This design was run with modified .lib files in place of the original ASAP7 PDK's. Gate delays, capacitances and power were changed (see the excerpt below), so these are not the results of the original ASAP7. The PDK's .lef, .gds and wire RC files are unchanged.

===== src/rtl/obstacle_spawner.sv =====
// Turns the LFSR word stream into timed obstacle spawn requests on a
// valid/ready handshake: one random word per obstacle, then a frame-counted gap.
module obstacle_spawner #(
    parameter int MIN_GAP    = 40,
    parameter int GAP_W      = 6,
    parameter int BIRD_AFTER = 8
) (
    input  logic        clk_i,
    input  logic        rst_ni,
    input  logic        frame_i,
    input  logic        run_i,
    input  logic [15:0] rand_i,
    output logic        next_o,
    output logic        spawn_valid_o,
    output logic [1:0]  spawn_type_o,
    input  logic        spawn_ready_i,
    output logic [7:0]  spawn_count_o
);

    typedef enum logic [1:0] {
        IDLE  = 2'd0,
        LOAD  = 2'd1,
        WAIT  = 2'd2,
        SPAWN = 2'd3
    } state_t;

    state_t      state_reg, state_next;
    logic [7:0]  gap_reg, gap_next;
    logic [1:0]  type_reg, type_next;
    logic [7:0]  count_reg, count_next;

    logic [7:0]  gap_load;
    logic [1:0]  raw_type;
    logic        bird_ok;

    assign gap_load = 8'(MIN_GAP) + 8'(rand_i[GAP_W-1:0]);
    assign raw_type = rand_i[15:14];
    // Gating looks at the live count, so it re-applies after the counter wraps.
    assign bird_ok  = int'(count_reg) >= BIRD_AFTER;

    always_ff @(posedge clk_i or negedge rst_ni) begin
        if (!rst_ni) begin
            state_reg <= IDLE;
            gap_reg   <= 8'd0;
            type_reg  <= 2'd0;
            count_reg <= 8'd0;
        end else begin
            state_reg <= state_next;
            gap_reg   <= gap_next;
            type_reg  <= type_next;
            count_reg <= count_next;
        end
    end

    always_comb begin
        state_next = state_reg;
        gap_next   = gap_reg;
        type_next  = type_reg;
        count_next = count_reg;
        // Stopping the game wins over everything, including a same-cycle accept.
        if (!run_i) begin
            state_next = IDLE;
            gap_next   = 8'd0;
        end else begin
            case (state_reg)
                IDLE: state_next = LOAD;
                LOAD: begin
                    gap_next   = gap_load;
                    type_next  = (raw_type == 2'd3 && !bird_ok) ? 2'd2 : raw_type;
                    state_next = WAIT;
                end
                WAIT: begin
                    if (frame_i) begin
                        gap_next = gap_reg - 8'd1;
                        if (gap_reg <= 8'd1) begin
                            state_next = SPAWN;
                        end
                    end
                end
                SPAWN: begin
                    if (spawn_ready_i) begin
                        count_next = count_reg + 8'd1;
                        state_next = LOAD;
                    end
                end
                default: state_next = IDLE;
            endcase
        end
    end

    // The LFSR advances on the same edge that captures its word.
    assign next_o        = (state_reg == LOAD);
    assign spawn_valid_o = (state_reg == SPAWN);
    assign spawn_type_o  = type_reg;
    assign spawn_count_o = count_reg;

endmodule


===== config.mk =====
export PLATFORM = asap7
export DESIGN_NAME = obstacle_spawner
export DESIGN_NICKNAME = d
export VERILOG_FILES = /design/src/rtl/obstacle_spawner.sv
export SDC_FILE = /design/constraint.sdc
export NUM_CORES = 1
export LEC_CHECK = 0
export ABC_AREA = 1
export BC_NLDM_LIB_FILES = /design/modified/asap7sc7p5t_AO_RVT_FF_nldm_211120.lib /design/modified/asap7sc7p5t_INVBUF_RVT_FF_nldm_220122.lib /design/modified/asap7sc7p5t_OA_RVT_FF_nldm_211120.lib /design/modified/asap7sc7p5t_SIMPLE_RVT_FF_nldm_211120.lib /design/modified/asap7sc7p5t_SEQ_RVT_FF_nldm_220123.lib
export BUFFER_PORTS_ARGS = -buffer_cell BUFx2_ASAP7_75t_R
export CAP_MARGIN = 20
export CELL_PAD_IN_SITES_DETAIL_PLACEMENT = 0
export CELL_PAD_IN_SITES_GLOBAL_PLACEMENT = 2
export CORE_AREA = 1.5 1.5 9.5 9.7
export CORNER = BC
export CTS_CLUSTER_DIAMETER = 30
export CTS_CLUSTER_SIZE = 20
export DETAILED_ROUTE_END_ITERATION = 16
export DIE_AREA = 0 0 11 11.2
export HOLD_SLACK_MARGIN = 8.0
export PLACE_DENSITY = 0.74
export SLEW_MARGIN = 20
export SYNTH_ARGS = -nofsm -noshare
export SYNTH_HDL_FRONTEND = slang
export SYNTH_SLANG_ARGS = --single-unit

===== constraint.sdc =====
# times in ps, capacitances in fF
create_clock -name clk_i -period 105 [get_ports clk_i]
set_clock_uncertainty 10 [all_clocks]
set_input_delay 21 -clock clk_i [delete_from_list [all_inputs] [get_ports clk_i]]
set_output_delay 21 -clock clk_i [all_outputs]
set_load 1 [all_outputs]

===== asap7_excerpts/config.mk =====
# From asap7/config.mk (excerpt)
# A value set with ?= is a default, which the design's own settings replace.
export DONT_USE_CELLS          = *x1p*_ASAP7* *xp*_ASAP7*
export DONT_USE_CELLS          += SDF* ICG*
export IO_PLACER_H             ?= M4
export IO_PLACER_V             ?= M5
export PLACE_DENSITY ?= 0.60
export MIN_ROUTING_LAYER       ?= M2
export MIN_CLK_ROUTING_LAYER   ?= M4
export MAX_ROUTING_LAYER       ?= M7

===== asap7_excerpts/tech.lef =====
# From asap7/lef/asap7_tech_1x_201209.lef (excerpt)
LAYER M2
  TYPE ROUTING ;
  DIRECTION HORIZONTAL ;
  WIDTH 0.018 ;
  PITCH 0.045 0.036 ;
END M2
LAYER M3
  TYPE ROUTING ;
  DIRECTION VERTICAL ;
  PITCH 0.036 ;
  WIDTH 0.018 ;
END M3
LAYER M4
  TYPE ROUTING ;
  DIRECTION HORIZONTAL ;
  PITCH 0.048 ;
  WIDTH 0.024 ;
END M4
LAYER M5
  TYPE ROUTING ;
  DIRECTION VERTICAL ;
  PITCH 0.048 ;
  WIDTH 0.024 ;
END M5
LAYER M6
  TYPE ROUTING ;
  DIRECTION HORIZONTAL ;
  PITCH 0.064 ;
  WIDTH 0.032 ;
END M6
LAYER M7
  TYPE ROUTING ;
  DIRECTION VERTICAL ;
  PITCH 0.064 ;
  WIDTH 0.032 ;
  TYPE ROUTING ;
  DIRECTION VERTICAL ;
END M7
# From asap7/lef/asap7sc7p5t_28_R_1x_220121a.lef (excerpt)
SITE asap7sc7p5t
  CLASS CORE ;
  SIZE 0.054 BY 0.270 ;
END asap7sc7p5t

===== asap7_excerpts/setRC.tcl =====
# From asap7/setRC.tcl (excerpt)
# Resistance in kohm and capacitance in fF, per um of wire. Final timing uses extracted values instead.
set_layer_rc -layer M2 -resistance 4.62311E-02 -capacitance 1.84542E-01
set_layer_rc -layer M3 -resistance 3.63251E-02 -capacitance 1.53955E-01
set_layer_rc -layer M4 -resistance 2.03083E-02 -capacitance 1.89434E-01
set_layer_rc -layer M5 -resistance 1.93005E-02 -capacitance 1.71593E-01
set_layer_rc -layer M6 -resistance 1.18619E-02 -capacitance 1.76146E-01
set_layer_rc -layer M7 -resistance 1.25311E-02 -capacitance 1.47030E-01
set_wire_rc -signal -resistance 3.23151E-02 -capacitance 1.73323E-01
set_wire_rc -clock -resistance 5.13971E-02 -capacitance 1.44549E-01

===== asap7_excerpts/modified/cells.lib =====
/* Modified .lib (not the original ASAP7 values) */
/* Excerpt of the modified library that the flow read. It holds, for a selection of cell families,
   the type with the most instances after synthesis (run 1). It also covers part of the worst setup
   path after layout (run 1). Delay tables are given for some arcs of that path, cut to the rows and
   columns near its slews and loads. Of an arc's conditions, only those that set its delay on the
   path are kept. Further tables are examples, with their first few index points only. Units and
   nominal conditions, the same in each file, are given once. Everything else is left out. */
/* /design/modified/asap7sc7p5t_AO_RVT_FF_nldm_211120.lib (modified) */
library (asap7sc7p5t_AO_RVT_FF_nldm_211120) {
  delay_model : table_lookup;
  capacitive_load_unit (1,ff);
  leakage_power_unit : "1pW";
  time_unit : "1ps";
  voltage_unit : "1V";
  nom_voltage : 0.77;
  lu_table_template (delay_template_7x7_x1) {
    variable_1 : input_net_transition;
    variable_2 : total_output_net_capacitance;
  }
  power_lut_template (power_template_7x7_x1) {
    variable_1 : input_transition_time;
    variable_2 : total_output_net_capacitance;
  }
  cell (AOI21x1_ASAP7_75t_R) {
    area : 0.11664;
    leakage_power () {
      value : 102.607;
    }
    pin (Y) {
      direction : output;
      function : "(!A1 * !B) + (!A2 * !B)";
      max_capacitance : 23.04;
      timing () {
        related_pin : "A1";
        timing_sense : negative_unate;
        timing_type : combinational;
        cell_rise (delay_template_7x7_x1) {
          index_1 ("5, 10");
          index_2 ("0.36, 0.72");
          values ( \
            "4.41642, 5.18323", \
            "5.11218, 5.96464" \
          );
        }
      }
      internal_power () {
        related_pin : "B";
        when : "(!A1 * !A2)";
        rise_power (power_template_7x7_x1) {
          index_1 ("5, 10");
          index_2 ("0.36, 0.72");
          values ( \
            "0.331296, 0.336174", \
            "0.325721, 0.328427" \
          );
        }
      }
    }
    pin (A1) {
      direction : input;
      capacitance : 0.979434;
    }
    pin (A2) {
      direction : input;
      capacitance : 0.860918;
    }
    pin (B) {
      direction : input;
      capacitance : 0.98088;
    }
  }
}
/* /design/modified/asap7sc7p5t_INVBUF_RVT_FF_nldm_220122.lib (modified) */
library (asap7sc7p5t_INVBUF_RVT_FF_nldm_211120) {
  lu_table_template (delay_template_7x7_x1) {
    variable_1 : input_net_transition;
    variable_2 : total_output_net_capacitance;
  }
  power_lut_template (power_template_7x7_x1) {
    variable_1 : input_transition_time;
    variable_2 : total_output_net_capacitance;
  }
  cell (BUFx3_ASAP7_75t_R) {
    area : 0.08748;
    pin (Y) {
      direction : output;
      function : "A";
      max_capacitance : 92.16;
      timing () {
        related_pin : "A";
        timing_sense : positive_unate;
        timing_type : combinational;
        cell_rise (delay_template_7x7_x1) {
          index_1 ("5, 10");
          index_2 ("1.44, 2.88");
          values ( \
            "7.53941, 8.62595", \
            "8.53307, 9.60544" \
          );
        }
      }
    }
    pin (A) {
      direction : input;
      capacitance : 0.575616;
    }
  }
  cell (INVx1_ASAP7_75t_R) {
    area : 0.04374;
    leakage_power () {
      value : 30.9854;
    }
    pin (Y) {
      direction : output;
      function : "!A";
      max_capacitance : 46.08;
      internal_power () {
        related_pin : "A";
        rise_power (power_template_7x7_x1) {
          index_1 ("5, 10, 20");
          index_2 ("0.72, 1.44, 2.88");
          values ( \
            "0.0905461, 0.0932541, 0.0954761", \
            "0.0871804, 0.0888102, 0.0904597", \
            "0.088356, 0.0889929, 0.0895242" \
          );
        }
      }
    }
    pin (A) {
      direction : input;
      capacitance : 0.772599;
    }
  }
  cell (INVx2_ASAP7_75t_R) {
    area : 0.05832;
    pin (Y) {
      direction : output;
      function : "!A";
      max_capacitance : 92.16;
      timing () {
        related_pin : "A";
        timing_sense : negative_unate;
        timing_type : combinational;
        cell_rise (delay_template_7x7_x1) {
          index_1 ("5, 10, 20, 40");
          index_2 ("1.44, 2.88, 5.76");
          values ( \
            "3.42381, 4.78458, 7.49252", \
            "4.39421, 5.97049, 8.63128", \
            "5.78127, 7.88403, 11.0872", \
            "7.6846, 10.4658, 14.8121" \
          );
        }
      }
    }
    pin (A) {
      direction : input;
      capacitance : 1.49211;
    }
  }
}
/* /design/modified/asap7sc7p5t_OA_RVT_FF_nldm_211120.lib (modified) */
library (asap7sc7p5t_OA_RVT_FF_nldm_211120) {
  lu_table_template (delay_template_7x7_x1) {
    variable_1 : input_net_transition;
    variable_2 : total_output_net_capacitance;
  }
  cell (OAI21x1_ASAP7_75t_R) {
    area : 0.11664;
    leakage_power () {
      value : 97.9848;
    }
    pin (Y) {
      direction : output;
      function : "(!A1 * !A2) + (!B)";
      max_capacitance : 46.08;
      timing () {
        related_pin : "A1";
        timing_sense : negative_unate;
        timing_type : combinational;
        cell_rise (delay_template_7x7_x1) {
          index_1 ("5, 10");
          index_2 ("0.72, 1.44, 2.88");
          values ( \
            "6.86169, 8.58604, 11.9223", \
            "8.21657, 9.91386, 13.2603" \
          );
        }
      }
    }
    pin (A1) {
      direction : input;
      capacitance : 1.28878;
    }
    pin (A2) {
      direction : input;
      capacitance : 1.12208;
    }
    pin (B) {
      direction : input;
      capacitance : 1.43405;
    }
  }
}
/* /design/modified/asap7sc7p5t_SIMPLE_RVT_FF_nldm_211120.lib (modified) */
library (asap7sc7p5t_SIMPLE_RVT_FF_nldm_250407) {
  lu_table_template (delay_template_7x7) {
    variable_1 : input_net_transition;
    variable_2 : total_output_net_capacitance;
  }
  cell (AND2x2_ASAP7_75t_R) {
    area : 0.08748;
    cell_leakage_power : 116.979;
    leakage_power () {
      value : 116.979;
    }
    pin (Y) {
      direction : output;
      function : "(A * B)";
      max_capacitance : 92.16;
    }
    pin (A) {
      direction : input;
      capacitance : 0.446766;
    }
    pin (B) {
      direction : input;
      capacitance : 0.455839;
    }
  }
  cell (AND4x2_ASAP7_75t_R) {
    area : 0.11664;
    pin (Y) {
      direction : output;
      function : "(A * B * C * D)";
      max_capacitance : 92.16;
      timing () {
        related_pin : "A";
        timing_sense : positive_unate;
        timing_type : combinational;
        cell_rise (delay_template_7x7) {
          index_1 ("5, 10, 20");
          index_2 ("2.88, 5.76, 11.52");
          values ( \
            "16.271, 19.4662, 24.8536", \
            "16.9745, 20.1698, 25.5594", \
            "18.5528, 21.7427, 27.1229" \
          );
        }
      }
    }
    pin (A) {
      direction : input;
      capacitance : 0.51891;
    }
    pin (B) {
      direction : input;
      capacitance : 0.484777;
    }
    pin (C) {
      direction : input;
      capacitance : 0.48298;
    }
    pin (D) {
      direction : input;
      capacitance : 0.496987;
    }
  }
  cell (NAND2x1_ASAP7_75t_R) {
    area : 0.08748;
    cell_leakage_power : 74.4833;
    leakage_power () {
      value : 74.4833;
    }
    pin (Y) {
      direction : output;
      function : "(!A) + (!B)";
      max_capacitance : 46.08;
      timing () {
        related_pin : "A";
        timing_sense : negative_unate;
        timing_type : combinational;
        cell_rise (delay_template_7x7) {
          index_1 ("5, 10, 20");
          index_2 ("0.72, 1.44, 2.88");
          values ( \
            "5.73866, 7.22033, 10.1005", \
            "6.95155, 8.44207, 11.3418", \
            "9.09778, 10.8713, 13.8854" \
          );
        }
      }
    }
    pin (A) {
      direction : input;
      capacitance : 1.23004;
    }
    pin (B) {
      direction : input;
      capacitance : 1.23183;
    }
  }
  cell (NOR2x1_ASAP7_75t_R) {
    area : 0.08748;
    cell_leakage_power : 50.4602;
    leakage_power () {
      value : 50.4602;
    }
    pin (Y) {
      direction : output;
      function : "(!A * !B)";
      max_capacitance : 46.08;
      timing () {
        related_pin : "A";
        timing_sense : negative_unate;
        timing_type : combinational;
        cell_rise (delay_template_7x7) {
          index_1 ("5, 10, 20");
          index_2 ("0.72, 1.44");
          values ( \
            "6.17799, 7.89804", \
            "7.28769, 9.06264", \
            "8.71734, 10.8336" \
          );
        }
      }
    }
    pin (A) {
      direction : input;
      capacitance : 1.15481;
    }
    pin (B) {
      direction : input;
      capacitance : 1.17044;
    }
  }
  cell (OR2x2_ASAP7_75t_R) {
    area : 0.08748;
    cell_leakage_power : 112.139;
    leakage_power () {
      value : 112.139;
    }
    pin (Y) {
      direction : output;
      function : "(A) + (B)";
      max_capacitance : 92.16;
      timing () {
        related_pin : "A";
        timing_sense : positive_unate;
        timing_type : combinational;
        cell_rise (delay_template_7x7) {
          index_1 ("5, 10");
          index_2 ("1.44, 2.88, 5.76");
          values ( \
            "10.1414, 11.8137, 14.7617", \
            "11.2495, 12.9175, 15.8709" \
          );
        }
      }
    }
    pin (A) {
      direction : input;
      capacitance : 0.574119;
    }
    pin (B) {
      direction : input;
      capacitance : 0.572042;
    }
  }
  cell (TIEHIx1_ASAP7_75t_R) {
    area : 0.04374;
    cell_leakage_power : 0.778361;
    leakage_power () {
      value : 0.778361;
    }
    pin (H) {
      direction : output;
      function : "1";
    }
  }
  cell (XOR2x1_ASAP7_75t_R) {
    area : 0.17496;
    pin (Y) {
      direction : output;
      function : "(A * !B) + (!A * B)";
      max_capacitance : 46.08;
      timing () {
        related_pin : "A";
        timing_sense : positive_unate;
        timing_type : combinational;
        when : "!B";
        cell_rise (delay_template_7x7) {
          index_1 ("10, 20");
          index_2 ("0.72, 1.44");
          values ( \
            "12.3237, 14.1016", \
            "14.4, 16.1769" \
          );
        }
      }
    }
    pin (A) {
      direction : input;
      capacitance : 1.41137;
    }
    pin (B) {
      direction : input;
      capacitance : 1.40844;
    }
  }
  cell (XOR2x2_ASAP7_75t_R) {
    area : 0.16038;
    cell_leakage_power : 233.426;
    leakage_power () {
      value : 233.426;
    }
    pin (Y) {
      direction : output;
      function : "(A * !B) + (!A * B)";
      max_capacitance : 92.16;
    }
    pin (A) {
      direction : input;
      capacitance : 0.826536;
    }
    pin (B) {
      direction : input;
      capacitance : 0.897844;
    }
  }
}
/* /design/modified/asap7sc7p5t_SEQ_RVT_FF_nldm_220123.lib (modified) */
library (asap7sc7p5t_SEQ_RVT_FF_nldm_220123) {
  lu_table_template (delay_template_7x7) {
    variable_1 : input_net_transition;
    variable_2 : total_output_net_capacitance;
  }
  power_lut_template (passive_power_template_7x1) {
    variable_1 : input_transition_time;
  }
  cell (DFFASRHQNx1_ASAP7_75t_R) {
    area : 0.37908;
    leakage_power () {
      value : 263.126;
    }
    pin (QN) {
      direction : output;
      function : "IQN";
      max_capacitance : 46.08;
      timing () {
        related_pin : "CLK";
        timing_sense : non_unate;
        timing_type : rising_edge;
        cell_fall (delay_template_7x7) {
          index_1 ("10, 20");
          index_2 ("1.44, 2.88, 5.76");
          values ( \
            "24.3472, 28.0108, 33.5964", \
            "25.9689, 29.6375, 35.2234" \
          );
        }
      }
    }
    pin (CLK) {
      direction : input;
      capacitance : 0.457868;
      internal_power () {
        when : "(!D * !RESETN * !SETN * !QN)";
        rise_power (passive_power_template_7x1) {
          index_1 ("5, 10");
          values ( \
            "0.27429, 0.270321" \
          );
        }
      }
    }
    pin (D) {
      direction : input;
      capacitance : 0.56732;
    }
    pin (RESETN) {
      direction : input;
      capacitance : 0.730647;
    }
    pin (SETN) {
      direction : input;
      capacitance : 1.05966;
    }
    ff (IQN,IQNN) {
      clear : "!SETN";
      clocked_on : "CLK";
      next_state : "!D";
      preset : "!RESETN";
    }
  }
}

Results with the modified .lib:
**After elaboration in Yosys (flattened, before gate mapping)**

Cells that the tools add are included.

- Bits in read-only memories: 0
- Memory bits (writable): 0
- Memories: 0
- Word-level logic and storage cells: 33
- Bits in latches: 0
- Bits in registers: 20

- Reductions and logical operators: 7
- Shifts and indexed selects: 0
- Multipliers: 0
- Eq/ne operators: 8
- $lt $le $gt $ge: 2
- Bitwise operators: 0
- Add/sub/neg operators: 3
- Divide/modulo/power cells: 0
- Multiplexer cells: 9

Operators with widths:

| kind | number |
|---|---|
| 8-bit 2-to-1 mux | 2 |
| 8-bit case mux with 2 select lines | 1 |
| 2-bit 2-to-1 mux | 5 |
| 8-bit by 1-bit adder with 8-bit output, second input constant | 1 |
| 8-bit by 4-bit >= comparator with 1-bit output, second input constant | 1 |
| 8-bit by 1-bit <= comparator with 1-bit output, second input constant | 1 |
| 2-bit case mux with 4 select lines | 1 |
| 8-bit by 1-bit subtractor with 8-bit output, second input constant | 1 |
| 6-bit by 6-bit adder with 7-bit output, first input constant | 1 |
| 2-bit == test, second input constant | 3 |
| 3-bit != test, second input constant | 2 |
| 3-bit AND reduction | 2 |
| 2-bit AND reduction | 2 |
| 3-bit by 1-bit != test with 1-bit output, second input constant | 1 |
| 3-bit by 2-bit != test with 1-bit output, second input constant | 1 |
| 2-bit by 1-bit == test with 1-bit output, second input constant | 1 |
| 2-bit logical NOT | 1 |
| 1-bit logical AND | 1 |
| 1-bit logical NOT | 1 |

**Logic depth before layout (Yosys ltp)**

Gate-level depths: netlist (run 1).

- Depth after elaboration: 5
- Depth in mapped cells: 8

**Least setup slack after synthesis (run 1)**

OpenSTA, ideal clock, no wires.

- Kind: reg2reg
- Start point: register state_reg[0]
- End point: register gap_reg[7]
- Required time: 86.7 ps
- Cell stages (with the launch flop): 8
- Path slack: -3.3 ps
- Library setup time: 8.3 ps
- Path buffers: 0
- Data arrival time: 90.0 ps
- Cell sequence: DFFASRHQNx1 INVx2 AND2x4 NOR2x2 NAND2x2 NAND2x2 OR2x2 AND2x4

- Cells in the longest elaborated chain, start to end: 3
- Elaborated cells on any way between the ends: 7
- Those cells by class: eq/ne: 4; mux: 2; reduce/logical: 1

Ends and longest elaborated chain:

| element | line | source |
|---|---|---|
| from (decl) | 27 | `state_t state_reg, state_next;` |
| from (signal assigned) | 48 | `state_reg <= state_next;` |
| 2-bit by 1-bit == test with 1-bit output (*) | - |  |
| named net next_o | 13 | `output logic next_o,` |
| 8-bit case mux with 2 select lines or 3-bit by 1-bit != test with 1-bit output (tied branches) | - |  |
| 8-bit 2-to-1 mux or 2-bit AND reduction (tied branches) | - |  |
| to (signal assigned) | 49 | `gap_reg <= gap_next;` |
| to (decl) | 28 | `logic [7:0] gap_reg, gap_next;` |

The timed path passes the listed nets; every way through them passes the cells marked *.
A chain may end at the register's enable or synchronous reset.

**Worst setup path in the final report (run 1)**

- Start point: register state_reg[0]
- End point: register count_reg[6], in the netlist spawn_count_o[6]

- Cells in the longest elaborated chain, start to end: 2

Ends and longest elaborated chain:

| element | line | source |
|---|---|---|
| 2-bit == test | 65 | `case (state_reg)` |
| 3-bit AND reduction (no line) | - |  |
| to (signal assigned) | 51 | `count_reg <= count_next;` |
| to (decl) | 30 | `logic [7:0] count_reg, count_next;` |

Every way passes these cells.

**The excerpt's cells in the synthesized netlist (run 1)**

Cells by type:

| cell type | number | area of all instances (um^2) |
|---|---|---|
| INVx1 | 26 | 1.137 |
| DFFASRHQNx1 | 20 | 7.582 |
| AOI21x1 | 18 | 2.100 |
| AND2x2 | 12 | 1.050 |
| NOR2x1 | 9 | 0.787 |
| INVx2 | 8 | 0.467 |
| NAND2x1 | 7 | 0.612 |
| XOR2x2 | 4 | 0.642 |
| AND4x2 | 2 | 0.233 |
| OR2x2 | 2 | 0.175 |
| XOR2x1 | 1 | 0.175 |
| OAI21x1 | 1 | 0.117 |
| TIEHIx1 | 1 | 0.044 |
| other types (16) | 34 | 3.995 |
| all cells | 145 | 19.114 |

**Worst setup path after layout (run 1), arc by arc**

With extracted wires. A load is pins plus wire; the timer also models wire resistance, so a delay can differ from the table's value at that load.

- Kind: reg2reg
- Launch clock arrival: 21.3 ps

Arc by arc:

| cell type | timing arc | transitions | input wire delay (ps) | input slew (ps) | load capacitance (fF) | cell delay (ps) | output arrival (ps) |
|---|---|---|---|---|---|---|---|
| DFFASRHQNx1 | CLK->QN | rise->fall | 0.0 | 16.3 | 3.94 | 30.9 | 52.2 |
| INVx2 | A->Y | fall->rise | 0.4 | 19.5 | 1.65 | 6.0 | 58.6 |
| BUFx3 | A->Y | rise->rise | 0.1 | 7.2 | 1.19 | 7.8 | 66.5 |
| AND4x2 | A->Y | rise->rise | 0.1 | 3.8 | 3.96 | 17.1 | 83.7 |
| AND4x2 | A->Y | rise->rise | 0.4 | 12.3 | 4.99 | 19.4 | 103.5 |
| XOR2x1 | A->Y | rise->rise | 0.6 | 14.5 | 0.74 | 13.3 | 117.4 |

- Data arrival time: 117.4 ps
- Required time: 108.6 ps
- Path slack: -8.8 ps

Results with the modified .lib:
==> impl_metrics.yaml, run 1 <==
place:
  post-dp-hpwl_um: 312
  portBuffers: 24
  gp_congestion: 0.535
min_path:
  hold_path_class: "in2reg"
critical_path:
  path_common_cell: "AND4x2"
  path_cells: "INVx2 -> BUFx3 -> AND4x2 -> AND4x2 -> XOR2x1"
  slowest_delay_ps: 31
  arrival_ps: 117
  r2r_slack_ps: -9
  crit_required_ps: 109
  end_kind: "flop"
  cp_max_fo: 4
  crit_slowest_cell: "DFFASRHQNx1"
  worstSetupStartpointType: "flop"
  critPathKind: "reg2reg"
sta:
  final.setup.tns_ps: -70.9
  drv_slew: 0
  setup_slack_ps: -8.83
  hold_viol: 0
  whs_ps: 8.33
  max_freq_mhz: 8780
  max_slew_margin: 0.865
  setup_viol: 18
  rsz0062_at_grt: "true"
  worst_slew_pin_slew_ps: 43.3
  fin_crit_ps: 114
  period_share: 1.08
grt:
  grt_first_pass_wirelength_um: 634
  grt_pass1_vias: 1441
  grt_overflow: 0
  grt_max_degree: 21
  grt_usage: 0.0390
pwr:
  switchingPower_mw: 0.419
  clock_power_share: 0.132
  switching_share: 0.432
  power_density_nw_per_um2: 35800
  p_seq_frac: 0.339
  combPwrFrac: 0.529
  internal_power_mw: 0.551
  ir_drop_mv: 6.01
  p_leak_nw: 21.5
drt:
  wl_per_cell_um: 1.37
  viasPerCell: 5.16
  drtAntennaViolNets: 0
  drt_iter0_markers: 13
  wirelength_um: 385
  dr.pass1.iters: 2
  drc: 0
  routed-via-count: 1449
final_layout:
  antenna_cells: 0
  post-route-util: 0.436
  final_nets: 245
  drive_gt1_frac: 0.475
  area_delta_synth_final_pct: 41.9
  nFillCells: 342
cts:
  clk_latency_ps: 22
  cts_sinks: 20
  cts_buffers: 3
  clockBufferDepth: 2
  cts_root_buffer: "BUFx2"
  h-tree-depth: 1
  clk_pin_slew_ps: 16
  cts_tree: "done"
yosys:
  syn_avg_cell_area_um2: 0.132
  syn-cell-area_um2: 19.1
  synth.distinct_cells: 29
  yosysWarnings: 1
  synth-seq-cells: 20
  synth.yosys.seq_area_share: 0.397
  synthCells: 145
floorplan:
  start_util: 0.308
  die_w_um: 11
  die_area_um2: 123
  core.rowCount: 29
  die_h_um: 11.2
  io_pins: 33
  core_area_um2: 62.2
run_status:
  status: "complete, but fails checks"
  violations: "negative setup slack"
run:
  drv_cap: 0
power by group through the flow:
stage / logic [mW] / registers, mW / clock network, mW
finish: 0.513 / 0.329 / 0.128
global route: 0.544 / 0.333 / 0.141
CTS: 0.504 / 0.328 / 0.132
detailed placement: 0.477 / 0.333 / 0
global placement: 0.474 / 0.332 / 0
floorplan: 0.336 / 0.338 / 0
cell usage after synthesis:
cell,count,area share
AOI21x1,18,0.11
NAND2x2,3,0.023
INVx1,26,0.059
AND2x4,2,0.015
AO21x2,2,0.011
AND4x1,2,0.011
XNOR2x2,2,0.017
AND3x1,9,0.041
OAI21x1,1,0.0061
AND2x6,1,0.0092
AOI22x1,2,0.015
AO21x1,4,0.018
NAND3x1,1,0.0084
NOR2x2,1,0.0076
AOI211x1,1,0.0092
OR3x1,1,0.0046
TIEHIx1,1,0.0023
AO22x2,1,0.0076
INVx2,8,0.024
OR2x2,2,0.0092
AND4x2,2,0.012
NAND2x1,7,0.032
AND2x2,12,0.055
NOR2x1,9,0.041
OA21x2,1,0.0053
XOR2x1,1,0.0092
OR5x1,1,0.0061
XOR2x2,4,0.034
DFFASRHQNx1,20,0.40
cell usage in the layout, fill, tap and decap left out:
master        n
AND2x2       10
AND2x4        4
AND2x6        1
AND3x1        9
AND4x1        2
AND4x2        2
AO21x1        4
AO21x2        2
AO22x2        1
AOI211x1      1
AOI21x1      18
AOI22x1       2
BUFx2        32
BUFx3        20
BUFx4f        1
BUFx6f        6
DFFASRHQNx1  20
INVx1        24
INVx2         9
INVx4         1
NAND2x1       6
NAND2x2       4
NAND3x1       1
NOR2x1        6
NOR2x2        4
OA21x2        1
OAI21x1       1
OR2x2         2
OR3x1         1
OR5x1         1
TIEHIx1      20
XNOR2x2       2
XOR2x1        1
XOR2x2        4
cell type report:
| type | count | area, um^2 | area share |
|---|---|---|---|
| Clock buffer | 4 | 0.335 | 0.0124 |
| Inverter | 34 | 1.66 | 0.0613 |
| Multi-Input combinational cell | 90 | 10.2 | 0.377 |
| Sequential cell | 20 | 7.58 | 0.280 |
| Tap cell | 58 | 1.69 | 0.0624 |
| Tie cell | 20 | 0.875 | 0.0323 |
| Timing Repair Buffer | 55 | 4.74 | 0.175 |
cells by family (layout without fill, tap and decap cells):
group                     Yosys count  count (layout)  synth area share
buffers and inverters              34              93            0.0839
xor gates and xnor gates            7               7            0.0595
and+or+nand+nor                    53              53             0.275
other                               1              20           0.00229
AOI/OAI and AO/OA                  30              30             0.182
DFF                                20              20             0.397
critical path, delay by kind of cell, from the launching register on:
| family | cells | cell delay (ps) |
|---|---|---|
| buffers and inverters | 2 | 14 |
| DFF | 1 | 31 |
| and+or+nand+nor | 2 | 37 |
| xor gates and xnor gates | 1 | 13 |
worst paths after layout:
path,to,cells after the start,startpoint
worst max-delay path,spawn_count_o[6],5,state_reg[0]
worst min-delay path,gap_reg[6],5,rand_i[5]
worst max register to register,spawn_count_o[6],5,state_reg[0]
worst min register to register,spawn_count_o[3],1,spawn_count_o[3]
max in group asynchronous,spawn_count_o[3],3,rst_ni
min in group asynchronous,gap_reg[3],3,rst_ni
layer usage:
| metal | vias to the layer above | track usage | wire (um) |
|---|---|---|---|
| M7 | - | 0 | 0 |
| M6 | 0 | 0 | 0 |
| M5 | 0 | 0.00984 | 11 |
| M4 | 12 | 0.0187 | 35 |
| M3 | 64 | 0.0785 | 187 |
| M2 | 784 | 0.0822 | 150 |
| M1 | 589 | - | - |
timing repair:
action	CTS	global route
resized for setup	9	9
pin swaps	4	4
hold buffers	7	0
setup endpoints to repair	13	17
setup buffers	3	4
hold endpoints to repair	25	0
stage by stage:
step | cell area (um^2) | setup WS, ps | std cells | power, mW
after floorplan | 19.9 | -3.34 | 164 | 0.674
after global placement | 24.9 | -3.50 | 263 | 0.805
after detailed placement | 24.9 | -3.41 | 263 | 0.810
after CTS | 26.3 | -7.53 | 277 | 0.964
after global routing | 27.1 | -10.5 | 281 | 1.02
final | 27.1 | -8.83 | 281 | 0.970
No activity file was read; power rests on OpenSTA's default activity.
==> inputs of run 2 (changes only) <==
--- a/config.mk
+++ b/config.mk
@@ -11,14 +11,15 @@
 export CAP_MARGIN = 20
 export CELL_PAD_IN_SITES_DETAIL_PLACEMENT = 0
 export CELL_PAD_IN_SITES_GLOBAL_PLACEMENT = 2
-export CORE_AREA = 1.5 1.5 9.5 9.7
+export CORE_AREA = 1.5 1.5 9 9.2
 export CORNER = BC
+export CTS_BUF_LIST = BUFx4_ASAP7_75t_R BUFx8_ASAP7_75t_R BUFx16f_ASAP7_75t_R
 export CTS_CLUSTER_DIAMETER = 30
 export CTS_CLUSTER_SIZE = 20
 export DETAILED_ROUTE_END_ITERATION = 16
-export DIE_AREA = 0 0 11 11.2
+export DIE_AREA = 0 0 10.5 10.7
 export HOLD_SLACK_MARGIN = 8.0
-export PLACE_DENSITY = 0.74
+export PLACE_DENSITY = 0.79
 export SLEW_MARGIN = 20
 export SYNTH_ARGS = -nofsm -noshare
 export SYNTH_HDL_FRONTEND = slang
==> constraint.sdc (replaced) <==
# times in ps, capacitances in fF
create_clock -name clk_i -period 110 [get_ports clk_i]
set_clock_uncertainty 10 [all_clocks]
set_input_delay 22 -clock clk_i [delete_from_list [all_inputs] [get_ports clk_i]]
set_output_delay 22 -clock clk_i [all_outputs]
set_load 1 [all_outputs]
Results with the modified .lib:
==> run 2 against run 1 <==
Non-clock buffer count is 1 lower. The run still ends with negative setup slack unresolved. Combinational power is 5.5% lower. Largest cell class unchanged. Fmax is 0.80% higher. Clock power is 5% lower. Sequential cell count stayed put. Largest power group unchanged.
==> impl_metrics.yaml, run 2 (synthesis results as in run 1) <==
min_path:
  hold_path_class: "in2reg"
  min_path_cells: 6
final_layout:
  area_delta_synth_final_pct: 39.3
  fin_cells: 277
  antenna_cells: 0
  final_nets: 244
  final_cell_mix: "BUFx2 (31), INVx1 (26), DFFASRHQNx1 (20), TIEHIx1 (20), BUFx3 (19)"
  post-route-util: 0.473
  drive_gt1_frac: 0.457
  design_area_um2: 26.6
  layout_commonest_cell: "BUFx2"
sta:
  hold_viol: 0
  max_freq_mhz: 8850
  setup_slack_ps: -2.93
  worst_slew_pin_slew_ps: 42.4
  drv_slew: 0
  fin_crit_ps: 113
  final.setup.tns_ps: -20.5
  period_share: 1.03
  whs_ps: 8.71
  setup_viol: 12
  max_slew_margin: 0.868
  rsz0062_at_grt: "true"
floorplan:
  core.rowCount: 28
  die_area_um2: 112
  io_pins: 33
  start_util: 0.339
  die_h_um: 10.7
  die_w_um: 10.5
  core_area_um2: 56.3
pwr:
  combPwrFrac: 0.528
  p_leak_nw: 20.8
  power.total_mw: 0.919
  internal_power_mw: 0.527
  switchingPower_mw: 0.392
  switching_share: 0.426
  power_density_nw_per_um2: 34500
  clock_power_share: 0.133
  p_seq_frac: 0.340
  ir_drop_mv: 5.90
run_status:
  violations: "negative setup slack"
  status: "complete, but fails checks"
critical_path:
  critPathKind: "reg2reg"
  r2r_start: "state_reg[0]"
  arrival_ps: 119
  end_kind: "flop"
  r2r_slack_ps: -3
  reg2reg_depth: 5
  cp_max_fo: 4
  crit_end: "spawn_count_o[6]"
  worstSetupStartpointType: "flop"
  r2r-end: "spawn_count_o[6]"
  crit_required_ps: 116
  critPathLaunch: "state_reg[0]"
drt:
  wirelength_um: 389
  drc: 0
  drtAntennaViolNets: 0
  dr.pass1.iters: 2
  routed-via-count: 1448
  wl_per_cell_um: 1.40
  drt_iter0_markers: 14
  viasPerCell: 5.23
grt:
  grt_overflow: 0
  grt_pass1_vias: 1489
  grt_usage: 0.0446
  grt_max_degree: 21
  grt_first_pass_wirelength_um: 656
place:
  gp_congestion: 0.509
  portBuffers: 24
  dpl_cell_area_um2: 24.3
  post-dp-hpwl_um: 305
  place_inst: 255
  dp_slack_ps: 1.06
cts:
  clockBufferDepth: 2
  h-tree-depth: 1
  cts_root_buffer: "BUFx4"
  cts_tree: "done"
  cts_sinks: 20
  clk_latency_ps: 25
  cts_buffers: 3
  clk_pin_slew_ps: 10
run:
  drv_cap: 0
## run 2: how the worst min path moves through the flow
stage                      from          endpoint
2_1_floorplan            rst_ni        gap_reg[0]
3_3_place_gp   spawn_count_o[3]  spawn_count_o[3]
6_report              rand_i[1]        gap_reg[1]
5_1_grt              rand_i[14]   spawn_type_o[0]
4_1_cts               rand_i[1]        gap_reg[1]
3_5_place_dp   spawn_count_o[3]  spawn_count_o[3]
## run 2: power groups by stage
| stage | combinational, mW | sequential [mW] | clock (mW) |
|---|---|---|---|
| global placement | 0.439 | 0.317 | 0 |
| CTS | 0.468 | 0.313 | 0.127 |
| detailed placement | 0.442 | 0.318 | 0 |
| global route | 0.517 | 0.317 | 0.130 |
| finish | 0.485 | 0.312 | 0.122 |
| floorplan | 0.320 | 0.323 | 0 |
## run 2: metal layers
layer	up-vias	track usage	wire (um)
M1	587	-	-
M2	790	0.0877	142
M3	54	0.0956	202
M4	17	0.0197	32
M5	0	0.0125	12
M6	0	0	0
M7	-	0	0
## run 2: repair_timing
| item | in CTS | in global routing |
|---|---|---|
| setup buffers | 3 | 7 |
| hold endpoints to repair | 26 | 0 |
| pin swaps | 1 | 6 |
| hold buffers | 9 | 0 |
| gates resized for setup | 5 | 5 |
| endpoints found under the setup margin | 4 | 15 |
## run 2: cell type report
class	count	area (um^2)
fillers	322	29.7
multi-input cells	90	10.1
flip-flops and latches	20	7.58
repair buffers	54	4.51
well taps	56	1.63
inverters	34	1.60
tie cells	20	0.875
clock buffers	3	0.306
## run 2: critical path, cell delays in order, from the launching register on
cell and delay, ps:
DFFASRHQNx1 30, INVx2 6, BUFx3 8, AND4x2 17, AND4x2 19, XOR2x1 13
==> inputs of run 3 (changes only) <==
--- a/config.mk
+++ b/config.mk
@@ -19,8 +19,8 @@
 export DETAILED_ROUTE_END_ITERATION = 16
 export DIE_AREA = 0 0 10.5 10.7
 export HOLD_SLACK_MARGIN = 8.0
-export PLACE_DENSITY = 0.79
-export SLEW_MARGIN = 20
+export PLACE_DENSITY_LB_ADDON = 0.08
+export SLEW_MARGIN = 0
 export SYNTH_ARGS = -nofsm -noshare
 export SYNTH_HDL_FRONTEND = slang
 export SYNTH_SLANG_ARGS = --single-unit
Results with the modified .lib:
==> run 3 against run 2 <==
The run still ends with negative setup slack unresolved. First-iteration DRC count is 29% higher. Utilization increased by 0.052 points. Clock-buffer cell count increased by 1. Non-clock buffer count shrank 4. Routed wire length fell by 1.5%. Largest cell class unchanged. Highest routed layer unchanged.
==> impl_metrics.yaml, run 3 (synthesis results as in run 1) <==
place:
  dpl_cell_area_um2: 24.2
  dp_slack_ps: -0.905
  post-dp-hpwl_um: 313
  portBuffers: 24
  gp_congestion: 0.526
  place_inst: 254
drt:
  dr_wl_m3_um: 202
  drtAntennaViolNets: 0
  m4WireLength_um: 27
  drt_iter0_markers: 18
  routed-via-count: 1421
  wl_per_cell_um: 1.40
  wl_m2_um: 140
  drc: 0
  viasPerCell: 5.19
  dr.pass1.iters: 2
  wirelength_um: 383
sta:
  whs_ps: 7.70
  max_slew_margin: 0.850
  drv_slew: 0
  rsz0062_at_grt: "true"
  worst_slew_pin_slew_ps: 47.9
  period_share: 1.02
  setup_viol: 4
  hold_viol: 0
  max_freq_mhz: 8900
  setup_slack_ps: -2.36
  fin_crit_ps: 112
critical_path:
  critPathLaunch: "state_reg[0]"
  path_cells: "BUFx3 -> NOR2x2 -> BUFx3"
  reg2reg_depth: 9
  end_kind: "output port"
  r2r-end: "gap_reg[6]"
  crit_end: "spawn_valid_o"
  path_common_cell: "BUFx3"
  crit_required_ps: 78
  cp_max_fo: 4
  slowest_delay_ps: 30
  r2r_slack_ps: -0.3
  critPathKind: "reg2out"
  arrival_ps: 80
  r2r_start: "state_reg[1]"
  critPathBufInv: 2
  path_depth: 3
  critPathTopFamily: "flip-flops"
  worstSetupStartpointType: "flop"
  crit_slowest_cell: "DFFASRHQNx1"
cts:
  cts_tree: "done"
  cts_root_buffer: "BUFx4"
  h-tree-depth: 1
  clk_pin_slew_ps: 12
  clk_latency_ps: 25
  cts_buffers: 3
  clockBufferDepth: 2
  cts_sinks: 20
final_layout:
  area_delta_synth_final_pct: 39.4
  nFillCells: 339
  final_cell_mix: "BUFx2 (33), INVx1 (25), DFFASRHQNx1 (20), TIEHIx1 (20), AOI21x1 (18)"
  final_nets: 240
  layout_commonest_cell: "BUFx2"
  antenna_cells: 0
  drive_gt1_frac: 0.463
  design_area_um2: 26.7
  fin_cells: 274
  multi_input_area_um2: 10.2
  seq_area_um2: 7.58
floorplan:
  core_area_um2: 56.3
  core.rowCount: 28
  die_h_um: 10.7
  start_util: 0.339
  die_area_um2: 112
  die_w_um: 10.5
  io_pins: 33
grt:
  grt_max_degree: 21
  grt_pass1_vias: 1488
  grt_usage: 0.0438
  grt_first_pass_wirelength_um: 637
  grt_overflow: 0
min_path:
  min_path_cells: 5
  min-delay-start: "rand_i[14]"
  hold_path_class: "in2reg"
pwr:
  ir_drop_mv: 6.41
  power_density_nw_per_um2: 36800
  power.total_mw: 0.982
  p_leak_nw: 20.5
run:
  drv_cap: 0
run_status:
  status: "complete, but fails checks"
  violations: "negative setup slack"
## run 3: changes by cell type in the layout (fill, tap and decap cells not counted), moves of 2 or more
cell,before,now
BUFx3,19,13
NOR2x2,3,6
NOR2x1,7,4
BUFx2,31,33
## run 3: worst min-delay path, cell delays in order
cell and delay [ps]:
BUFx2 7, BUFx2 7, AND2x2 7, AOI22x1 4
INVx1 3
## run 3: worst min-delay path by stage
stage	to	slack, ps
after floorplan	gap_reg[0]	2
after detailed placement	spawn_count_o[3]	15
final	spawn_type_o[0]	8
after CTS	spawn_type_o[0]	8
after global placement	spawn_count_o[3]	15
after global routing	spawn_type_o[0]	9
## run 3: final cells by class
type / count / area share
clock buffer: 4 / 0.0235
inverter: 34 / 0.0613
multi-input combinational: 90 / 0.382
sequential: 20 / 0.284
tap: 56 / 0.0613
tie: 20 / 0.0328
timing repair buffer: 50 / 0.155
## run 3: metrics by stage
stage,setup TNS (ps),util
after floorplan,0,-
after CTS,-4.32,0.460
after detailed placement,-1.80,0.430
final,-3.78,0.473
after global placement,-0.690,0.430
after global routing,-31.0,0.473
## run 3: power by group
part	total (mW)	internal (mW)	switching (mW)
registers	0.310	0.260	0.0503
logic	0.482	0.219	0.264
clock network	0.189	0.0988	0.0903
total	0.982	0.577	0.404
## run 3: layer usage
| metal | global-route usage | up-vias | share of wire |
|---|---|---|---|
| M1 | - | 579 | - |
| M2 | 0.0826 | 781 | 0.37 |
| M3 | 0.0978 | 48 | 0.53 |
| M4 | 0.0165 | 13 | 0.070 |
| M5 | 0.0144 | 0 | 0.034 |
| M6 | 0 | 0 | 0 |
| M7 | 0 | - | 0 |
## run 3: what timing repair did
action | in CTS | in global routing
hold buffers | 10 | 1
gates resized for setup | 6 | 6
endpoints found under the setup margin | 7 | 11
pin swaps | 3 | 4
cloned | 0 | 0
hold endpoints to repair | 27 | 1
setup buffers | 1 | 4
